[src/rtl/bounded_down_counter.sv]
// Down counter between registered bounds: counts hi->lo, reloads hi with a terminal-count pulse,
// keeps a saturating wrap count and takes new bounds through a valid/ready handshake.
module bounded_down_counter #(
    parameter int DATA_WIDTH          = 32,
    parameter int DEFAULT_UPPER_BOUND = 15,
    parameter int DEFAULT_LOWER_BOUND = 0,
    parameter int WRAP_WIDTH          = 16
) (
    input  logic                  clk,
    input  logic                  rst,
    input  logic                  en,
    input  logic                  cfg_valid,
    output logic                  cfg_ready,
    input  logic [DATA_WIDTH-1:0] cfg_lower,
    input  logic [DATA_WIDTH-1:0] cfg_upper,
    output logic                  cfg_error,
    output logic [DATA_WIDTH-1:0] out,
    output logic                  tc,
    output logic [WRAP_WIDTH-1:0] wrap_cnt
);

    typedef enum logic [1:0] {
        IDLE = 2'd0,
        RUN  = 2'd1,
        CFG  = 2'd2
    } state_t;

    localparam logic [DATA_WIDTH-1:0] DEF_HI = DATA_WIDTH'(DEFAULT_UPPER_BOUND);
    localparam logic [DATA_WIDTH-1:0] DEF_LO = DATA_WIDTH'(DEFAULT_LOWER_BOUND);

    function automatic logic [WRAP_WIDTH-1:0] sat_inc(input logic [WRAP_WIDTH-1:0] v);
        if (v == {WRAP_WIDTH{1'b1}}) begin
            sat_inc = v;
        end else begin
            sat_inc = v + WRAP_WIDTH'(1'b1);
        end
    endfunction

    state_t                  state_r, state_s;
    logic [DATA_WIDTH-1:0]   lo_r, lo_s, hi_r, hi_s, out_r, out_s;
    logic [WRAP_WIDTH-1:0]   wrap_r, wrap_s;
    logic                    tc_r, tc_s, err_r, err_s;
    logic                    hs_s, accept_s, reject_s, count_s;

    assign cfg_ready = (state_r != CFG);
    assign hs_s      = cfg_valid & cfg_ready;
    assign accept_s  = hs_s & (cfg_lower <= cfg_upper);
    assign reject_s  = hs_s & (cfg_lower > cfg_upper);
    // The CFG cycle is a settle cycle: no counting while new bounds land.
    assign count_s   = en & (state_r != CFG) & ~accept_s;

    assign out       = out_r;
    assign tc        = tc_r;
    assign cfg_error = err_r;
    assign wrap_cnt  = wrap_r;

    // Next-state selection; an accepted config overrides the enable.
    always_comb begin
        state_s = state_r;
        if (accept_s) begin
            state_s = CFG;
        end else begin
            case (state_r)
                IDLE:    state_s = en ? RUN : IDLE;
                RUN:     state_s = en ? RUN : IDLE;
                CFG:     state_s = en ? RUN : IDLE;
                default: state_s = IDLE;
            endcase
        end
    end

    // Datapath next values: config load, decrement, reload-on-wrap.
    always_comb begin
        lo_s   = lo_r;
        hi_s   = hi_r;
        out_s  = out_r;
        wrap_s = wrap_r;
        tc_s   = 1'b0;
        err_s  = 1'b0;
        if (accept_s) begin
            lo_s   = cfg_lower;
            hi_s   = cfg_upper;
            out_s  = cfg_upper;
            wrap_s = {WRAP_WIDTH{1'b0}};
        end else begin
            err_s = reject_s;
            if (count_s) begin
                if (out_r == lo_r) begin
                    out_s  = hi_r;
                    tc_s   = 1'b1;
                    wrap_s = sat_inc(wrap_r);
                end else if ((out_r > lo_r) && (out_r <= hi_r)) begin
                    out_s = out_r - DATA_WIDTH'(1'b1);
                end else begin
                    // Out-of-range count can only come from a fault; recover silently.
                    out_s = hi_r;
                end
            end else begin
                tc_s = 1'b0;
            end
        end
    end

    // State and output registers.
    always_ff @(posedge clk or negedge rst) begin
        if (!rst) begin
            state_r <= IDLE;
            lo_r    <= DEF_LO;
            hi_r    <= DEF_HI;
            out_r   <= DEF_HI;
            wrap_r  <= {WRAP_WIDTH{1'b0}};
            tc_r    <= 1'b0;
            err_r   <= 1'b0;
        end else begin
            state_r <= state_s;
            lo_r    <= lo_s;
            hi_r    <= hi_s;
            out_r   <= out_s;
            wrap_r  <= wrap_s;
            tc_r    <= tc_s;
            err_r   <= err_s;
        end
    end

endmodule

[config.mk]
export PLATFORM = asap7
export DESIGN_NAME = bounded_down_counter
export DESIGN_NICKNAME = d
export VERILOG_FILES = /design/src/rtl/bounded_down_counter.sv
export SDC_FILE = /design/constraint.sdc
export NUM_CORES = 1
export LEC_CHECK = 0
export ABC_AREA = 1
export BUFFER_PORTS_ARGS = -buffer_cell BUFx4_ASAP7_75t_R
export CAP_MARGIN = 20
export CORE_MARGIN = 0.75
export CORE_UTILIZATION = 35
export CORNER = WC
export DETAILED_ROUTE_END_ITERATION = 8
export PLACE_DENSITY = 0.56
export SLEW_MARGIN = 20
export SYNTH_ARGS = -nofsm -noshare
export SYNTH_HDL_FRONTEND = slang
export SYNTH_SLANG_ARGS = --single-unit
[constraint.sdc]
# times in ps, capacitances in fF
create_clock -name clk -period 550 [get_ports clk]
set_input_delay 55 -clock clk [delete_from_list [all_inputs] [get_ports clk]]
set_output_delay 55 -clock clk [all_outputs]
set_load 0.5 [all_outputs]
[asap7_excerpts/config.mk]
# From asap7/config.mk (excerpt)
# The design's config.mk overrides what is set with ?=.
export DONT_USE_CELLS          = *x1p*_ASAP7* *xp*_ASAP7*
export DONT_USE_CELLS          += SDF* ICG*
export PLACE_DENSITY ?= 0.60
export MIN_ROUTING_LAYER       ?= M2
export MIN_CLK_ROUTING_LAYER   ?= M4
export MAX_ROUTING_LAYER       ?= M7
[asap7_excerpts/tech.lef]
# From asap7/lef/asap7_tech_1x_201209.lef (excerpt)
LAYER M1
  TYPE ROUTING ;
  DIRECTION VERTICAL ;
  PITCH 0.036 ;
  WIDTH 0.018 ;
END M1
LAYER M2
  TYPE ROUTING ;
  DIRECTION HORIZONTAL ;
  WIDTH 0.018 ;
  PITCH 0.045 0.036 ;
END M2
LAYER M3
  TYPE ROUTING ;
  DIRECTION VERTICAL ;
  PITCH 0.036 ;
  WIDTH 0.018 ;
END M3
LAYER M4
  TYPE ROUTING ;
  DIRECTION HORIZONTAL ;
  PITCH 0.048 ;
  WIDTH 0.024 ;
END M4
LAYER M5
  TYPE ROUTING ;
  DIRECTION VERTICAL ;
  PITCH 0.048 ;
  WIDTH 0.024 ;
END M5
LAYER M6
  TYPE ROUTING ;
  DIRECTION HORIZONTAL ;
  PITCH 0.064 ;
  WIDTH 0.032 ;
END M6
LAYER M7
  TYPE ROUTING ;
  DIRECTION VERTICAL ;
  PITCH 0.064 ;
  WIDTH 0.032 ;
  TYPE ROUTING ;
  DIRECTION VERTICAL ;
END M7
# From asap7/lef/asap7sc7p5t_28_R_1x_220121a.lef (excerpt)
SITE asap7sc7p5t
  CLASS CORE ;
  SIZE 0.054 BY 0.270 ;
END asap7sc7p5t
[asap7_excerpts/setRC.tcl]
# From asap7/setRC.tcl (excerpt)
# Resistance in kohm and capacitance in fF, per um of wire. Final timing uses extracted values instead.
set_layer_rc -layer M2 -resistance 4.62311E-02 -capacitance 1.84542E-01
set_layer_rc -layer M3 -resistance 3.63251E-02 -capacitance 1.53955E-01
set_layer_rc -layer M4 -resistance 2.03083E-02 -capacitance 1.89434E-01
set_layer_rc -layer M5 -resistance 1.93005E-02 -capacitance 1.71593E-01
set_layer_rc -layer M6 -resistance 1.18619E-02 -capacitance 1.76146E-01
set_layer_rc -layer M7 -resistance 1.25311E-02 -capacitance 1.47030E-01
set_wire_rc -signal -resistance 3.23151E-02 -capacitance 1.73323E-01
set_wire_rc -clock -resistance 5.13971E-02 -capacitance 1.44549E-01
[asap7_excerpts/cells.lib]
/* An excerpt, not the whole library; the values are those that the flow read. Cells: for some kinds
   of gate, the type with the most total area after synthesis of the first run. It also covers part
   of the worst setup path after synthesis of the first run. Delay tables are given for some arcs of
   that path, cut to the rows and columns near its slews and loads. Where several tables fit an
   arc's edges, the slowest sets its delay; tables that set no delay on this path are left out. The
   other tables are samples, cut to their first index points. All files have the units and
   conditions of the first. Everything else is left out. */
/* asap7/lib/NLDM/asap7sc7p5t_AO_RVT_SS_nldm_211120.lib.gz */
library (asap7sc7p5t_AO_RVT_SS_nldm_211120) {
  delay_model : table_lookup;
  capacitive_load_unit (1,ff);
  leakage_power_unit : "1pW";
  time_unit : "1ps";
  voltage_unit : "1V";
  input_threshold_pct_fall : 50;
  input_threshold_pct_rise : 50;
  nom_temperature : 100;
  nom_voltage : 0.63;
  output_threshold_pct_fall : 50;
  output_threshold_pct_rise : 50;
  slew_lower_threshold_pct_fall : 10;
  slew_lower_threshold_pct_rise : 10;
  slew_upper_threshold_pct_fall : 90;
  slew_upper_threshold_pct_rise : 90;
  operating_conditions (PVT_0P63V_100C) {
    process : 1;
    temperature : 100;
    voltage : 0.63;
  }
  lu_table_template (delay_template_7x7_x1) {
    variable_1 : input_net_transition;
    variable_2 : total_output_net_capacitance;
  }
  cell (AOI21x1_ASAP7_75t_R) {
    area : 0.11664;
    leakage_power () {
      value : 1808.77;
    }
    pin (Y) {
      direction : output;
      function : "(!A1 * !B) + (!A2 * !B)";
      max_capacitance : 23.04;
      timing () {
        related_pin : "B";
        timing_sense : negative_unate;
        timing_type : combinational;
        when : "(A1 * !A2)";
        cell_rise (delay_template_7x7_x1) {
          index_1 ("10, 20, 40, 80");
          index_2 ("5.76, 11.52");
          values ( \
            "48.9096, 85.3163", \
            "51.896, 88.2735", \
            "58.305, 94.8436", \
            "71.2068, 107.711" \
          );
        }
      }
    }
    pin (A1) {
      direction : input;
      capacitance : 1.02945;
    }
    pin (A2) {
      direction : input;
      capacitance : 0.885352;
    }
    pin (B) {
      direction : input;
      capacitance : 1.06635;
    }
  }
}
/* asap7/lib/NLDM/asap7sc7p5t_INVBUF_RVT_SS_nldm_220122.lib.gz */
library (asap7sc7p5t_INVBUF_RVT_SS_nldm_211120) {
  lu_table_template (delay_template_7x7_x1) {
    variable_1 : input_net_transition;
    variable_2 : total_output_net_capacitance;
  }
  cell (BUFx12f_ASAP7_75t_R) {
    area : 0.26244;
    pin (Y) {
      direction : output;
      function : "A";
      max_capacitance : 368.64;
      timing () {
        related_pin : "A";
        timing_sense : positive_unate;
        timing_type : combinational;
        cell_fall (delay_template_7x7_x1) {
          index_1 ("20, 40, 80, 160");
          index_2 ("5.76, 11.52, 23.04");
          values ( \
            "29.0593, 32.5401, 38.3437", \
            "35.9052, 39.4659, 45.3064", \
            "45.8674, 49.6192, 55.7432", \
            "59.0847, 63.2252, 69.7302" \
          );
        }
      }
    }
    pin (A) {
      direction : input;
      capacitance : 2.17579;
    }
  }
  cell (INVx2_ASAP7_75t_R) {
    area : 0.05832;
    pin (Y) {
      direction : output;
      function : "!A";
      max_capacitance : 92.16;
      timing () {
        related_pin : "A";
        timing_sense : negative_unate;
        timing_type : combinational;
        cell_fall (delay_template_7x7_x1) {
          index_1 ("20, 40");
          index_2 ("1.44, 2.88");
          values ( \
            "12.669, 16.7959", \
            "17.0873, 22.8326" \
          );
        }
      }
    }
    pin (A) {
      direction : input;
      capacitance : 1.10936;
    }
  }
}
/* asap7/lib/NLDM/asap7sc7p5t_OA_RVT_SS_nldm_211120.lib.gz */
library (asap7sc7p5t_OA_RVT_SS_nldm_211120) {
  lu_table_template (delay_template_7x7_x1) {
    variable_1 : input_net_transition;
    variable_2 : total_output_net_capacitance;
  }
  cell (OAI21x1_ASAP7_75t_R) {
    area : 0.11664;
    leakage_power () {
      value : 1909.21;
    }
    pin (Y) {
      direction : output;
      function : "(!A1 * !A2) + (!B)";
      max_capacitance : 46.08;
      timing () {
        related_pin : "A1";
        timing_sense : negative_unate;
        timing_type : combinational;
        cell_fall (delay_template_7x7_x1) {
          index_1 ("20, 40");
          index_2 ("1.44, 2.88, 5.76");
          values ( \
            "17.9204, 24.3574, 37.0268", \
            "22.0894, 29.4123, 42.3568" \
          );
        }
      }
    }
    pin (A1) {
      direction : input;
      capacitance : 1.02824;
    }
    pin (A2) {
      direction : input;
      capacitance : 0.874367;
    }
    pin (B) {
      direction : input;
      capacitance : 1.16756;
    }
  }
}
/* asap7/lib/NLDM/asap7sc7p5t_SEQ_RVT_SS_nldm_220123.lib */
library (asap7sc7p5t_SEQ_RVT_SS_nldm_220123) {
  lu_table_template (delay_template_7x7) {
    variable_1 : input_net_transition;
    variable_2 : total_output_net_capacitance;
  }
  power_lut_template (passive_power_template_7x1) {
    variable_1 : input_transition_time;
  }
  cell (DFFASRHQNx1_ASAP7_75t_R) {
    area : 0.37908;
    leakage_power () {
      value : 4004.39;
    }
    pin (QN) {
      direction : output;
      function : "IQN";
      max_capacitance : 46.08;
      timing () {
        related_pin : "CLK";
        timing_sense : non_unate;
        timing_type : rising_edge;
        cell_rise (delay_template_7x7) {
          index_1 ("5, 10, 20");
          index_2 ("1.44, 2.88, 5.76");
          values ( \
            "83.5419, 97.0244, 119.339", \
            "85.3986, 98.8772, 121.191", \
            "89.1247, 102.605, 124.919" \
          );
        }
      }
    }
    pin (CLK) {
      direction : input;
      capacitance : 0.433982;
      internal_power () {
        when : "(!D * !RESETN * !SETN * !QN)";
        rise_power (passive_power_template_7x1) {
          index_1 ("5, 10");
          values ( \
            "0.212268, 0.210696" \
          );
        }
      }
    }
    pin (D) {
      direction : input;
      capacitance : 0.527811;
    }
    pin (RESETN) {
      direction : input;
      capacitance : 0.704025;
    }
    pin (SETN) {
      direction : input;
      capacitance : 1.02641;
    }
    ff (IQN,IQNN) {
      clear : "!SETN";
      clocked_on : "CLK";
      next_state : "!D";
      preset : "!RESETN";
    }
  }
}
/* asap7/lib/NLDM/asap7sc7p5t_SIMPLE_RVT_SS_nldm_211120.lib.gz */
library (asap7sc7p5t_SIMPLE_RVT_SS_nldm_211120) {
  lu_table_template (delay_template_7x7_x1) {
    variable_1 : input_net_transition;
    variable_2 : total_output_net_capacitance;
  }
  cell (NAND2x2_ASAP7_75t_R) {
    area : 0.1458;
    pin (Y) {
      direction : output;
      function : "(!A) + (!B)";
      max_capacitance : 92.16;
      timing () {
        related_pin : "A";
        timing_sense : negative_unate;
        timing_type : combinational;
        cell_rise (delay_template_7x7_x1) {
          index_1 ("5, 10, 20, 40, 80");
          index_2 ("1.44, 2.88, 5.76");
          values ( \
            "14.9788, 19.7408, 29.1277", \
            "16.5753, 21.4107, 30.8339", \
            "20.1572, 24.9434, 34.3372", \
            "26.9107, 32.4294, 42.0363", \
            "36.1558, 43.7543, 56.1302" \
          );
        }
      }
    }
    pin (A) {
      direction : input;
      capacitance : 1.79122;
    }
    pin (B) {
      direction : input;
      capacitance : 1.91095;
    }
  }
  cell (NOR2x1_ASAP7_75t_R) {
    area : 0.08748;
    leakage_power () {
      value : 1352.53;
    }
    pin (Y) {
      direction : output;
      function : "(!A * !B)";
      max_capacitance : 46.08;
    }
    pin (A) {
      direction : input;
      capacitance : 0.940205;
    }
    pin (B) {
      direction : input;
      capacitance : 0.955654;
    }
  }
  cell (NOR2x2_ASAP7_75t_R) {
    area : 0.1458;
    pin (Y) {
      direction : output;
      function : "(!A * !B)";
      max_capacitance : 92.16;
      timing () {
        related_pin : "B";
        timing_sense : negative_unate;
        timing_type : combinational;
        cell_rise (delay_template_7x7_x1) {
          index_1 ("20, 40");
          index_2 ("1.44, 2.88");
          values ( \
            "16.6781, 21.4803", \
            "20.7427, 27.0768" \
          );
        }
      }
    }
    pin (A) {
      direction : input;
      capacitance : 1.81013;
    }
    pin (B) {
      direction : input;
      capacitance : 1.92722;
    }
  }
}
Word level (Yosys, flattened, before mapping)
Index checks and enable logic that the tools add are counted.
{"block": "word_totals", "register_bits": 116, "inputBits": 68, "out_inout_bits": 51}
{"block": "op_classes", "reduce_logical": 6, "add_sub_neg": 2, "n_mux": 15, "bitwise": 6, "eq_ne": 6, "n_lt_le_gt_ge": 4}
{"op": "two-way mux 32 bit", "n": 4}
{"op": "> comparator 32 bit", "n": 2}
{"op": "less-or-equal comparator 32 bit", "n": 2}
{"op": "two-way mux 16 bit", "n": 4}
{"op": "equality test 32 bit", "n": 1}
{"op": "subtractor 32 x 1 -> 32 bit, second input constant", "n": 1}
{"op": "adder 16 x 1 -> 16 bit, second input constant", "n": 1}
{"op": "equality test 16 bit, second input constant", "n": 1}
{"op": "two-way mux 1 bit", "n": 6}
{"op": "AND 1 bit", "n": 5}
{"op": "!= test 2 bit, second input constant", "n": 2}
{"op": "nonzero test 2 bit", "n": 2}
{"op": "AND reduction 3 bit", "n": 1}
{"op": "OR reduction 3 bit", "n": 1}
{"op": "equality test 2 x 1 -> 1 bit, second input constant", "n": 1}
{"op": "equality test 2 bit, second input constant", "n": 1}
{"op": "logical NOT 2 bit", "n": 1}
{"op": "two-way mux 2 bit", "n": 1}
{"op": "logical AND 1 bit", "n": 1}
{"op": "inverter 1 bit", "n": 1}

Depth between registers and ports, before layout
Gate-level depths: netlist of the first run.
{"block": "depth", "depth_word": 7, "ltp_mapped": 16}

Worst setup path before layout of the first run
No wires, ideal clock.
{"block": "synth_timing", "path_kind": "flip-flop to flip-flop", "from": "register hi_r[27]", "to": "register out_r[2], in the netlist out[2]", "n_path_buf": 1, "stages_incl_launch_ff": 14, "setup_slack_ps": -21.8, "arrival_ps": 535.8, "synth_period_minus_slack_ps": 571.8, "cell_sequence": "DFFASRHQNx1 XNOR2x2 NAND2x2 INVx2 NAND2x2 NOR2x2 NAND2x2 NOR2x2 AOI21x1 NOR2x2 BUFx12f NOR2x2 OAI21x1 NAND2x2"}
{"block": "synth_via", "elab_chain_cells": 6}
{"item": "from (decl)", "line_no": "40", "rtl": "logic [DATA_WIDTH-1:0] lo_r, lo_s, hi_r, hi_s, out_r, out_s;"}
{"item": "from (signal assigned)", "line_no": "117", "rtl": "hi_r <= hi_s;"}
{"item": "less-or-equal comparator 32 bit", "line_no": "92", "rtl": "end else if ((out_r > lo_r) && (out_r <= hi_r)) begin"}
{"item": "logical AND 1 bit", "line_no": "92"}
{"item": "two-way mux 32 bit", "line_no": "92"}
{"item": "two-way mux 32 bit", "line_no": "88", "rtl": "if (out_r == lo_r) begin"}
{"item": "two-way mux 32 bit", "line_no": "87", "rtl": "if (count_s) begin"}
{"item": "two-way mux 32 bit", "line_no": "80", "rtl": "if (accept_s) begin"}
{"item": "to (signal assigned)", "line_no": "118", "rtl": "out_r <= out_s;"}
{"item": "to (decl)", "line_no": "40"}
Every way passes these cells. The select of a mux whose other input is x is not followed.
A chain may end at the register's enable or synchronous reset.

Final worst setup path of the first run
{"block": "layout_timing", "from": "register out_r[31], in the netlist out[31]", "to": "register out_r[9], in the netlist out[9]"}
{"block": "layout_via", "elab_chain_cells": 6}
{"item": "> comparator 32 bit or less-or-equal comparator 32 bit (tied branches)", "line_no": "92"}
{"item": "logical AND 1 bit", "line_no": "92"}
{"item": "two-way mux 32 bit", "line_no": "92"}
{"item": "two-way mux 32 bit *", "line_no": "88"}
{"item": "two-way mux 32 bit *", "line_no": "87"}
{"item": "two-way mux 32 bit *", "line_no": "80"}
Every way passes the cells marked *; elsewhere a longest branch is shown, timed or not. The select of a mux whose other input is x is not followed.

The excerpt's cells in the synthesized netlist of the first run
{"cell_type": "DFFASRHQNx1", "n": 116, "total_area_um2": 43.973}
{"cell_type": "NOR2x1", "n": 203, "total_area_um2": 17.758}
{"cell_type": "OAI21x1", "n": 119, "total_area_um2": 13.880}
{"cell_type": "AOI21x1", "n": 100, "total_area_um2": 11.664}
{"cell_type": "NAND2x2", "n": 47, "total_area_um2": 6.853}
{"cell_type": "NOR2x2", "n": 41, "total_area_um2": 5.978}
{"cell_type": "INVx2", "n": 29, "total_area_um2": 1.691}
{"cell_type": "BUFx12f", "n": 6, "total_area_um2": 1.575}
{"cell_type": "other types (30)", "n": 591, "total_area_um2": 56.498}
{"cell_type": "total", "n": 1252, "total_area_um2": 159.870}

Worst setup path after synthesis of the first run, arc by arc
No wires, ideal clock.
{"block": "synth_path_start", "path_kind": "flip-flop to flip-flop", "launch_clk_at_ps": 0.0}
{"cell_type": "DFFASRHQNx1", "pins": "CLK to QN", "edges": "rise to rise", "input_transition_ps": 0.0, "fanout": 5, "load_cap_fF": 4.45, "arc_delay_ps": 107.4, "t_out_ps": 107.4}
{"cell_type": "XNOR2x2", "pins": "A to Y", "edges": "rise to fall", "input_transition_ps": 83.3, "fanout": 1, "load_cap_fF": 1.73, "arc_delay_ps": 72.6, "t_out_ps": 179.9}
{"cell_type": "NAND2x2", "pins": "A to Y", "edges": "fall to rise", "input_transition_ps": 21.6, "fanout": 2, "load_cap_fF": 2.15, "arc_delay_ps": 23.1, "t_out_ps": 203.0}
{"cell_type": "INVx2", "pins": "A to Y", "edges": "rise to fall", "input_transition_ps": 27.3, "fanout": 2, "load_cap_fF": 2.76, "arc_delay_ps": 18.6, "t_out_ps": 221.6}
{"cell_type": "NAND2x2", "pins": "A to Y", "edges": "fall to rise", "input_transition_ps": 19.6, "fanout": 1, "load_cap_fF": 1.76, "arc_delay_ps": 21.1, "t_out_ps": 242.7}
{"cell_type": "NOR2x2", "pins": "A to Y", "edges": "rise to fall", "input_transition_ps": 25.7, "fanout": 3, "load_cap_fF": 3.34, "arc_delay_ps": 24.2, "t_out_ps": 266.9}
{"cell_type": "NAND2x2", "pins": "A to Y", "edges": "fall to rise", "input_transition_ps": 26.7, "fanout": 3, "load_cap_fF": 3.40, "arc_delay_ps": 29.2, "t_out_ps": 296.1}
{"cell_type": "NOR2x2", "pins": "A to Y", "edges": "rise to fall", "input_transition_ps": 36.8, "fanout": 2, "load_cap_fF": 2.17, "arc_delay_ps": 24.8, "t_out_ps": 320.9}
{"cell_type": "AOI21x1", "pins": "B to Y", "edges": "fall to rise", "input_transition_ps": 24.2, "fanout": 6, "load_cap_fF": 5.98, "arc_delay_ps": 54.6, "t_out_ps": 375.6}
{"cell_type": "NOR2x2", "pins": "B to Y", "edges": "rise to fall", "input_transition_ps": 94.3, "fanout": 4, "load_cap_fF": 7.45, "arc_delay_ps": 55.0, "t_out_ps": 430.6}
{"cell_type": "BUFx12f", "pins": "A to Y", "edges": "fall to fall", "input_transition_ps": 62.7, "fanout": 10, "load_cap_fF": 19.25, "arc_delay_ps": 49.3, "t_out_ps": 479.9}
{"cell_type": "NOR2x2", "pins": "B to Y", "edges": "fall to rise", "input_transition_ps": 26.3, "fanout": 1, "load_cap_fF": 1.03, "arc_delay_ps": 16.5, "t_out_ps": 496.3}
{"cell_type": "OAI21x1", "pins": "A1 to Y", "edges": "rise to fall", "input_transition_ps": 26.1, "fanout": 1, "load_cap_fF": 1.91, "arc_delay_ps": 21.4, "t_out_ps": 517.7}
{"cell_type": "NAND2x2", "pins": "B to Y", "edges": "fall to rise", "input_transition_ps": 34.6, "fanout": 1, "load_cap_fF": 0.53, "arc_delay_ps": 18.0, "t_out_ps": 535.8}
{"block": "synth_path_end", "arrival_ps": 535.8, "t_required_ps": 514.0, "setup_slack_ps": -21.8}

==> impl_metrics.tcl, run 1 <==
set metrics [dict create \
    outcome "finished with violations" \
    violations "negative setup slack" \
    viasPerCell 6.17 \
    drtIter0Drc 124 \
    finalInstanceArea_um2 202 \
    start_kind "register" \
    final.setup.tns_ps -49.3 \
    vdd_ir_drop_max_mv 3.31 \
    finalHoldViolCount 0 \
    drv_slew 0 \
    numCtsBuffers 17 \
    m2_length_mm 1.51 \
    power_uw 1720 \
    path_max_fanout 10 \
    clk_path_buf_depth 2 \
    globalRouteTotalUtil 0.0846 \
    area_growth_pct 26.7 \
    start_util 0.356 \
    topRoutingLayerUsed "M5" \
    grt_pass1_vias 10600 \
    final_layout_size_suffix_gt1_frac 0.379 \
    cts_root_buf "BUFx8" \
    synth_cells 1252 \
    antennaDiodeCount 0 \
    rsz0062_at_grt "true" \
    rows 78 \
    first_pass_iters 3 \
    synth_cell_types 38 \
    wl_m4_um 222 \
    min_path_cells 3 \
    synth_area_um2 160 \
    synth_top_area_cell "DFFASRHQNx1" \
    die-width_um 22.9 \
    crit_required_ps 627 \
    slew_headroom 0.320 \
    final_cell_mix "NOR2x1 (190), BUFx2 (179), INVx1 (164)" \
    multiInputGateArea_um2 101 \
    ys_seq_elements 116 \
    hold_path.startpoint "cfg_lower[11]" \
    finalSetupViolCount 13 \
    timing.rr.start "out[31]" \
    n_fill_cell 2302 \
    drv_cap 0 \
    yosysSeqAreaShare 0.275 \
    htree_levels 4 \
    max_freq_mhz 1790 \
    place_area_um2 190 \
    path_clk_slew_ps 17 \
    grt_pass1_wl_mm 5.61 \
    drc 0 \
    tightestPinTransition_ps 218 \
    gp_congestion 0.562 \
    period_minus_slack_ps 558 \
    overflow 0 \
    fin_skew_ps 9.40 \
    num_vias 11400 \
    wire_per_inst_um 1.91 \
    finalWirelength_mm 3.53 \
    synthTopCellsByArea "DFFASRHQNx1 (28%), NOR2x1 (11%), OAI21x1 (8.7%)" \
    core_um2 449 \
    cts_sinks 116 \
    rr_worst_depth 13 \
    ant_nets 0 \
    p_leak_uw 2.14 \
    grt_max_degree 60 \
    final_nets 1745 \
    critPathCaptureType "register" \
    syn_avg_cell_area_um2 0.128 \
    wl_m3_mm 1.73 \
    dieArea_um2 523 \
    dp_hpwl_mm 2.89 \
    worst-setup-path-type "register to register" \
    die_h_um 22.9 \
    startpoint "out[31]" \
    regArea_um2 44.0 \
    synth_top_area_frac 0.275 \
    io-pin-count 119 \
    critical_path_arrival_ps 635 \
    final_util 0.451 \
    final_common_cell "NOR2x1" \
    io_buffers 118 \
    yosysWarningCount 1 \
    p_per_area_nw_per_um2 8470 \
    r2r_slack_ps -8 \
    period_share 1.01 \
    clkLatencyLatePin_ps 116 \
    cts_tree "built" \
    hold_class "input port to register" \
    setup_slack_ps -7.52 \
]
==> Yosys cell counts, drive strengths merged <==
library cell,instances
AND2,22
AND3,10
AO21,73
AOI21,100
AOI211,5
AOI22,2
BUF,50
DFFASRHQN,116
INV,202
MAJ,4
NAND2,168
NAND3,10
NOR2,244
NOR3,8
OA21,6
OA211,1
OAI21,119
OAI22,2
OR2,3
OR3,3
TIEHI,1
XNOR2,53
XOR2,50
==> report_power, final <==
part | internal [uW] | total [uW] | switching, uW
logic | 507 | 1130 | 617
clock network | 204 | 296 | 91.9
registers | 236 | 294 | 58.1
==> routing by layer <==
| layer | vias to the layer above | global-route usage |
|---|---|---|
| M7 | - | 0 |
| M3 | 422 | 0.167 |
| M4 | 89 | 0.0209 |
| M2 | 6307 | 0.206 |
| M6 | 0 | 0 |
| M5 | 0 | 0.0190 |
| M1 | 4550 | - |
==> final timing paths <==
| kind | endpoint |
|---|---|
| setup / recovery | out[9] |
| hold / removal | lo_r[11] |
| setup reg to reg | out[9] |
| hold reg to reg | wrap_cnt[2] |
| max in group asynchronous | lo_r[2] |
| min in group asynchronous | lo_r[16] |
==> final cells by class <==
class,instances,share of cell area
clock buffer,26,0.0336
clock inverter,2,0.000720
sequential,116,0.217
inverter,202,0.0473
timing repair buffer,341,0.153
tap,156,0.0225
tie,116,0.0251
multi-input combinational,883,0.501
==> registers in the layout, indices dropped and copies added (netlist names) <==
signal / count
cfg_error: 1
lo_r: 32
state_r: 2
wrap_cnt: 16
tc: 1
hi_r: 32
out: 32
==> critical path, cell delays in order (launching register included) <==
cell and delay, ps:
DFFASRHQNx1 112, XOR2x2 72, NOR2x2 21, AND2x4 34, INVx3 16, NOR2x2 22, NAND2x2 31, NOR2x2 25
AOI21x1 33, NOR2x2 40, BUFx12f 43, NOR2x2 19, OAI21x1 22, NAND2x2 18
==> cells by family (layout without fill, tap and decap cells) <==
kind of cell,count (synthesis),in the layout,share of synthesized area
AOI/OAI and AO/OA,308,308,0.213
xor gates and xnor gates,103,103,0.106
adders and majority gates,4,4,0.00328
buffers and inverters,252,571,0.0988
DFF,116,116,0.275
other,1,116,0.000274
and+or+nand+nor,468,468,0.304
==> metrics by stage <==
stage,worst slack [ps],std cells,hold slack (ps)
after floorplan,-14.7,1367,12.2
after global placement,-10.5,1766,103
after detailed placement,-10.1,1766,102
after CTS,-3.98,1830,6.26
after global routing,-25.4,1842,7.75
final,-7.52,1842,12.8
==> what timing repair did <==
action	in CTS	in global routing
gates resized for setup	5	26
setup buffers	9	12
pin swaps	5	25
endpoints found under the setup margin	29	47
endpoints found under the hold margin	74	0
hold buffers	27	0
Note: power is estimated with default switching activity, not from simulation.
==> run 2: changes to the inputs <==
- ABC_CLOCK_PERIOD_IN_PS: default -> 550
- BUFFER_PORTS_ARGS: -buffer_cell BUFx4_ASAP7_75t_R -> -buffer_cell BUFx2_ASAP7_75t_R
- CAP_MARGIN: 20 -> default
==> run 2 against run 1 <==
Against the previous run:
- the flow still finishes with violations (negative setup slack)
- wire length up 0.96%
- die area unchanged
- setup slack gained 5.5 ps
- total power fell by 0.83%
- core utilization decreased by 0.72 points
- first-iteration DRC count is 6.5% higher
- cell area down 1.6%
- via count grew 0.76%
- sequential power about the same
- clock power rose by 4%
- cell count up 0.43%
- critical path type unchanged
==> impl_metrics.tcl, run 2 (same netlist as run 1, synthesis figures left out) <==
set metrics [dict create \
    outcome "finished with violations" \
    violations "negative setup slack" \
    cts_tree "built" \
    numCtsBuffers 17 \
    r2r_end "out[16]" \
    critPathSlowestCell "DFFASRHQNx1" \
    final_common_cell "BUFx2" \
    p_leak_uw 2.03 \
    drv_slew 0 \
    core_um2 449 \
    period_share 1.00 \
    cts_root_buf "BUFx8" \
    vdd_ir_drop_max_mv 2.68 \
    clkLatencyLatePin_ps 115 \
    final_nets 1749 \
    tightestPinTransition_ps 214 \
    wl_m4_um 208 \
    drv_cap 0 \
    gp_congestion 0.555 \
    combPwrFrac 0.646 \
    fin_skew_ps 9.73 \
    m2_length_mm 1.59 \
    final.setup.tns_ps -6.29 \
    antennaDiodeCount 0 \
    critPathCaptureType "register" \
    max_freq_mhz 1810 \
    path_max_fanout 6 \
    rsz0062_at_grt "true" \
    p_int_uw 932 \
    area_growth_pct 24.6 \
    dp_hpwl_mm 2.87 \
    cp_common_cell "NOR2x2" \
    path_clk_slew_ps 18 \
    start_util 0.356 \
    max_stage_delay_ps 116 \
    crit_required_ps 629 \
    final_layout_size_suffix_gt1_frac 0.380 \
    swShare 0.451 \
    min_path_cells 4 \
    io_buffers 118 \
    r2r_slack_ps -2 \
    hold_path.startpoint "cfg_lower[14]" \
    cp.depth 13 \
    grt_pass1_wl_mm 5.67 \
    finalWirelength_mm 3.56 \
    slew_headroom 0.332 \
    num_vias 11500 \
    critical_path_arrival_ps 631 \
    first_pass_iters 3 \
    post-place-ws_ps -11.0 \
    wire_per_inst_um 1.92 \
    hold_class "input port to register" \
    viasPerCell 6.19 \
    dieArea_um2 523 \
    start_kind "register" \
    setup_slack_ps -2.06 \
    p_switching_uw 768 \
    p_seq_frac 0.174 \
    n_fill_cell 2407 \
    wl_m3_mm 1.69 \
    p_per_area_nw_per_um2 8540 \
    drc 0 \
    finalHoldViolCount 0 \
    rr_worst_depth 13 \
    htree_levels 4 \
    crit_chain "XOR2x1 > NOR2x2 > AND2x4 > INVx4 > NOR2x2 > NAND2x2 > NOR2x2 > AOI21x1 > NOR2x2 > BUFx6f > NOR2x2 > OAI21x1 > NAND2x2" \
    ant_nets 0 \
    period_minus_slack_ps 552 \
    final_cell_mix "BUFx2 (294), NOR2x1 (196), INVx1 (164)" \
    overflow 0 \
    worst-setup-path-type "register to register" \
    path_delay_family "simple AND/OR/NAND/NOR gates" \
    crit_buf_inv 2 \
    min_to "lo_r[14]" \
    grt_max_degree 54 \
    rows 78 \
    globalRouteTotalUtil 0.0855 \
    timing.rr.start "out[30]" \
    die_h_um 22.9 \
    drtIter0Drc 132 \
    grt_pass1_vias 10800 \
    cts_sinks 116 \
    pwr-share-clk 0.180 \
    die-width_um 22.9 \
    clk_path_buf_depth 2 \
    finalSetupViolCount 6 \
    io-pin-count 119 \
]
run 2: cell types whose count changed in the layout (fill, tap and decap cells not counted), moves of 3 or more:
cell,previous run,this run
BUFx3,16,26
NOR2x2,54,48
BUFx2,179,294
INVx4,3,6
BUFx4,117,0
NOR2x1,190,196
run 2: power by group through the flow:
stage	clock network, uW	logic [uW]	registers, uW
6_report	307	1100	296
5_1_grt	320	1160	301
4_1_cts	312	1080	300
3_5_place_dp	0	1050	305
3_3_place_gp	0	1040	305
2_1_floorplan	0	869	292
run 2: timing repair:
| item | CTS | global route |
|---|---|---|
| setup buffers | 15 | 16 |
| hold endpoints to repair | 67 | 0 |
| hold buffers | 32 | 0 |
| pin swaps | 16 | 18 |
| endpoints found under the setup margin | 38 | 47 |
| cloned | 0 | 0 |
| gates resized for setup | 14 | 14 |
run 2: metal layers:
layer | track usage | share of wire | vias to the layer above
M1 | - | - | 4563
M2 | 0.217 | 0.45 | 6388
M3 | 0.164 | 0.47 | 417
M4 | 0.0180 | 0.058 | 86
M5 | 0.0191 | 0.020 | 0
M6 | 0 | 0 | 0
M7 | 0 | 0 | -
run 2: layout make-up:
cell class | count | area, um2 | area share
repair buffers | 345 | 27.6 | 0.138
multi-input cells | 883 | 101 | 0.507
well taps | 156 | 4.55 | 0.0228
clock buffers | 27 | 6.97 | 0.0350
flip-flops and latches | 116 | 44.0 | 0.221
clock inverters | 5 | 0.394 | 0.00198
tie cells | 116 | 5.07 | 0.0255
inverters | 202 | 9.62 | 0.0483
run 2: worst max-delay path by stage:
stage | slack, ps | from | to
after floorplan | -15 | out[27] | out[2]
after global placement | -7 | cfg_upper[31] | wrap_cnt[9]
after detailed placement | -11 | cfg_upper[31] | wrap_cnt[3]
after CTS | -0.7 | out[14] | out[16]
after global routing | -22 | out[29] | out[19]
final | -2 | out[30] | out[16]
run 2: stage by stage:
step | std cells | power, uW | cell area [um2] | utilization | hold slack, ps
after detailed placement | 1755 | 1350 | 186 | 0.414 | 96.7
after floorplan | 1367 | 1160 | 165 | - | 12.2
final | 1850 | 1700 | 199 | 0.444 | 5.81
after global placement | 1755 | 1350 | 186 | 0.414 | 96.9
after CTS | 1834 | 1700 | 197 | 0.439 | 1.06
after global routing | 1850 | 1780 | 199 | 0.444 | 2.53
run 2: worst min-delay path, cell delays in order:
cell and delay, ps:
BUFx2 27, INVx1 17, NOR2x1 17, AO21x1 26
==> run 3: changes to the inputs <==
- CORE_MARGIN: 0.75 -> default
==> run 3 against run 2 <==
Against the previous run:
- the flow still finishes with violations (negative setup slack)
- wire length up 1.5%
- register-to-register slack got worse by 6 ps
- sequential power barely moved
- via count down 0.44%
==> impl_metrics.tcl, run 3 (same netlist as run 1, synthesis figures left out) <==
set metrics [dict create \
    path_max_fanout 6 \
    core_um2 449 \
    rsz0062_at_grt "true" \
    finalWirelength_mm 3.61 \
    r2r_slack_ps -8 \
    path_delay_family "simple AND/OR/NAND/NOR gates" \
    gp_congestion 0.559 \
    overflow 0 \
    grt_pass1_vias 10700 \
    critPathCaptureType "register" \
    hold_class "input port to register" \
    die-width_um 23.4 \
    critPathSlowestCell "DFFASRHQNx1" \
    drtIter0Drc 126 \
    period_share 1.01 \
    crit_chain "XOR2x2 > NOR2x2 > NAND3x2 > NOR2x2 > NAND2x2 > NOR2x2 > AOI21x1 > NOR2x2 > BUFx6f > NOR2x2 > OAI21x1 > NAND2x2" \
    numCtsBuffers 17 \
    grt_pass1_wl_mm 5.68 \
    max_stage_delay_ps 111 \
    crit_buf_inv 1 \
    viasPerCell 6.19 \
    die_h_um 23.4 \
    p_leak_uw 2.04 \
    area_growth_pct 24.7 \
    final_nets 1745 \
    rows 78 \
    critical_path_arrival_ps 638 \
    num_vias 11400 \
    ant_nets 0 \
    cp_common_cell "NOR2x2" \
    finalSetupViolCount 20 \
    io-pin-count 119 \
    wire_per_inst_um 1.96 \
    htree_levels 4 \
    clk_path_buf_depth 2 \
    violations "negative setup slack" \
    vdd_ir_drop_max_mv 3.97 \
    setup_slack_ps -7.84 \
    power_uw 1700 \
    p_per_area_nw_per_um2 8530 \
    final_layout_size_suffix_gt1_frac 0.376 \
    antennaDiodeCount 0 \
    cts_sinks 116 \
    io_buffers 118 \
    final_cell_mix "BUFx2 (284), NOR2x1 (199), INVx1 (163)" \
    max_freq_mhz 1790 \
    finalHoldViolCount 0 \
    dieArea_um2 546 \
    place_area_um2 186 \
    cts_root_buf "BUFx8" \
    tightestPinTransition_ps 161 \
    start_util 0.356 \
    slew_headroom 0.496 \
    outcome "finished with violations" \
    first_pass_iters 4 \
    drv_cap 0 \
    period_minus_slack_ps 558 \
    drv_slew 0 \
    cts_tree "built" \
    final.setup.tns_ps -63.6 \
    crit_required_ps 630 \
    worst-setup-path-type "register to register" \
    final_common_cell "BUFx2" \
    finalInstanceArea_um2 199 \
    drc 0 \
    start_kind "register" \
    grt_max_degree 39 \
    clkLatencyLatePin_ps 116 \
    globalRouteTotalUtil 0.0827 \
    path_clk_slew_ps 18 \
    dp_hpwl_mm 2.91 \
    fin_skew_ps 8.31 \
]
## run 3: changes by cell type in the layout (fill, tap and decap cells not counted), sizes merged
| cell | previous run | this run |
|---|---|---|
| BUF | 372 | 369 |
| INV | 207 | 203 |
## run 3: power by group
group / total, uW / leakage, uW / internal, uW / switching (uW)
clock network: 307 / 0.153 / 213 / 93.1
logic: 1100 / 1.63 / 485 / 609
registers: 298 / 0.258 / 236 / 61.7
total: 1700 / 2.04 / 934 / 764
## run 3: stage by stage
step	util	worst slack [ps]	std cells	hold slack (ps)
after detailed placement	0.413	-8.87	1747	91.9
final	0.444	-7.84	1843	5.79
after floorplan	-	-14.7	1367	12.2
after global routing	0.444	-27.7	1843	0.0484
after global placement	0.413	-3.43	1747	90.1
after CTS	0.438	-6.51	1822	0.0215
## run 3: per-layer routing
metal / part of all wire / track usage / routed length, um / up-vias
M1: - / - / - / 4550
M2: 0.43 / 0.200 / 1550 / 6334
M3: 0.48 / 0.158 / 1730 / 429
M4: 0.068 / 0.0262 / 245 / 91
M5: 0.025 / 0.0206 / 92 / 0
M6: 0 / 0 / 0 / 0
M7: 0 / 0 / 0 / -
## run 3: worst paths after layout
path,from,endpoint,cells after the start
min in group asynchronous,rst,out[12],3
max in group asynchronous,rst,wrap_cnt[15],4
worst min-delay path,cfg_lower[12],lo_r[12],3
worst max register to register,out[23],out[9],12
worst min register to register,wrap_cnt[2],wrap_cnt[2],3
worst max-delay path,out[23],out[9],12
## run 3: cell type report
type                            instances  area, um2
Sequential cell                       116       44.0
Inverter                              202       9.62
Multi-Input combinational cell        883        101
Clock inverter                          1     0.0729
Fill cell                            2350        250
Clock buffer                           28       7.14
Tie cell                              116       5.07
Timing Repair Buffer                  341       27.8
Tap cell                              156       4.55
## run 3: tightest hold or removal path: stages
cell and delay, ps:
BUFx2 23, BUFx2 31, AO21x1 32
## run 3: repair_timing
| item | 4_1_cts | 5_1_grt |
|---|---|---|
| setup buffers | 10 | 19 |
| gates cloned | 1 | 1 |
| endpoints found under the setup margin | 45 | 47 |
| hold buffers | 35 | 1 |
| resized for setup | 10 | 16 |
| endpoints found under the hold margin | 60 | 1 |
| pin swaps | 21 | 31 |
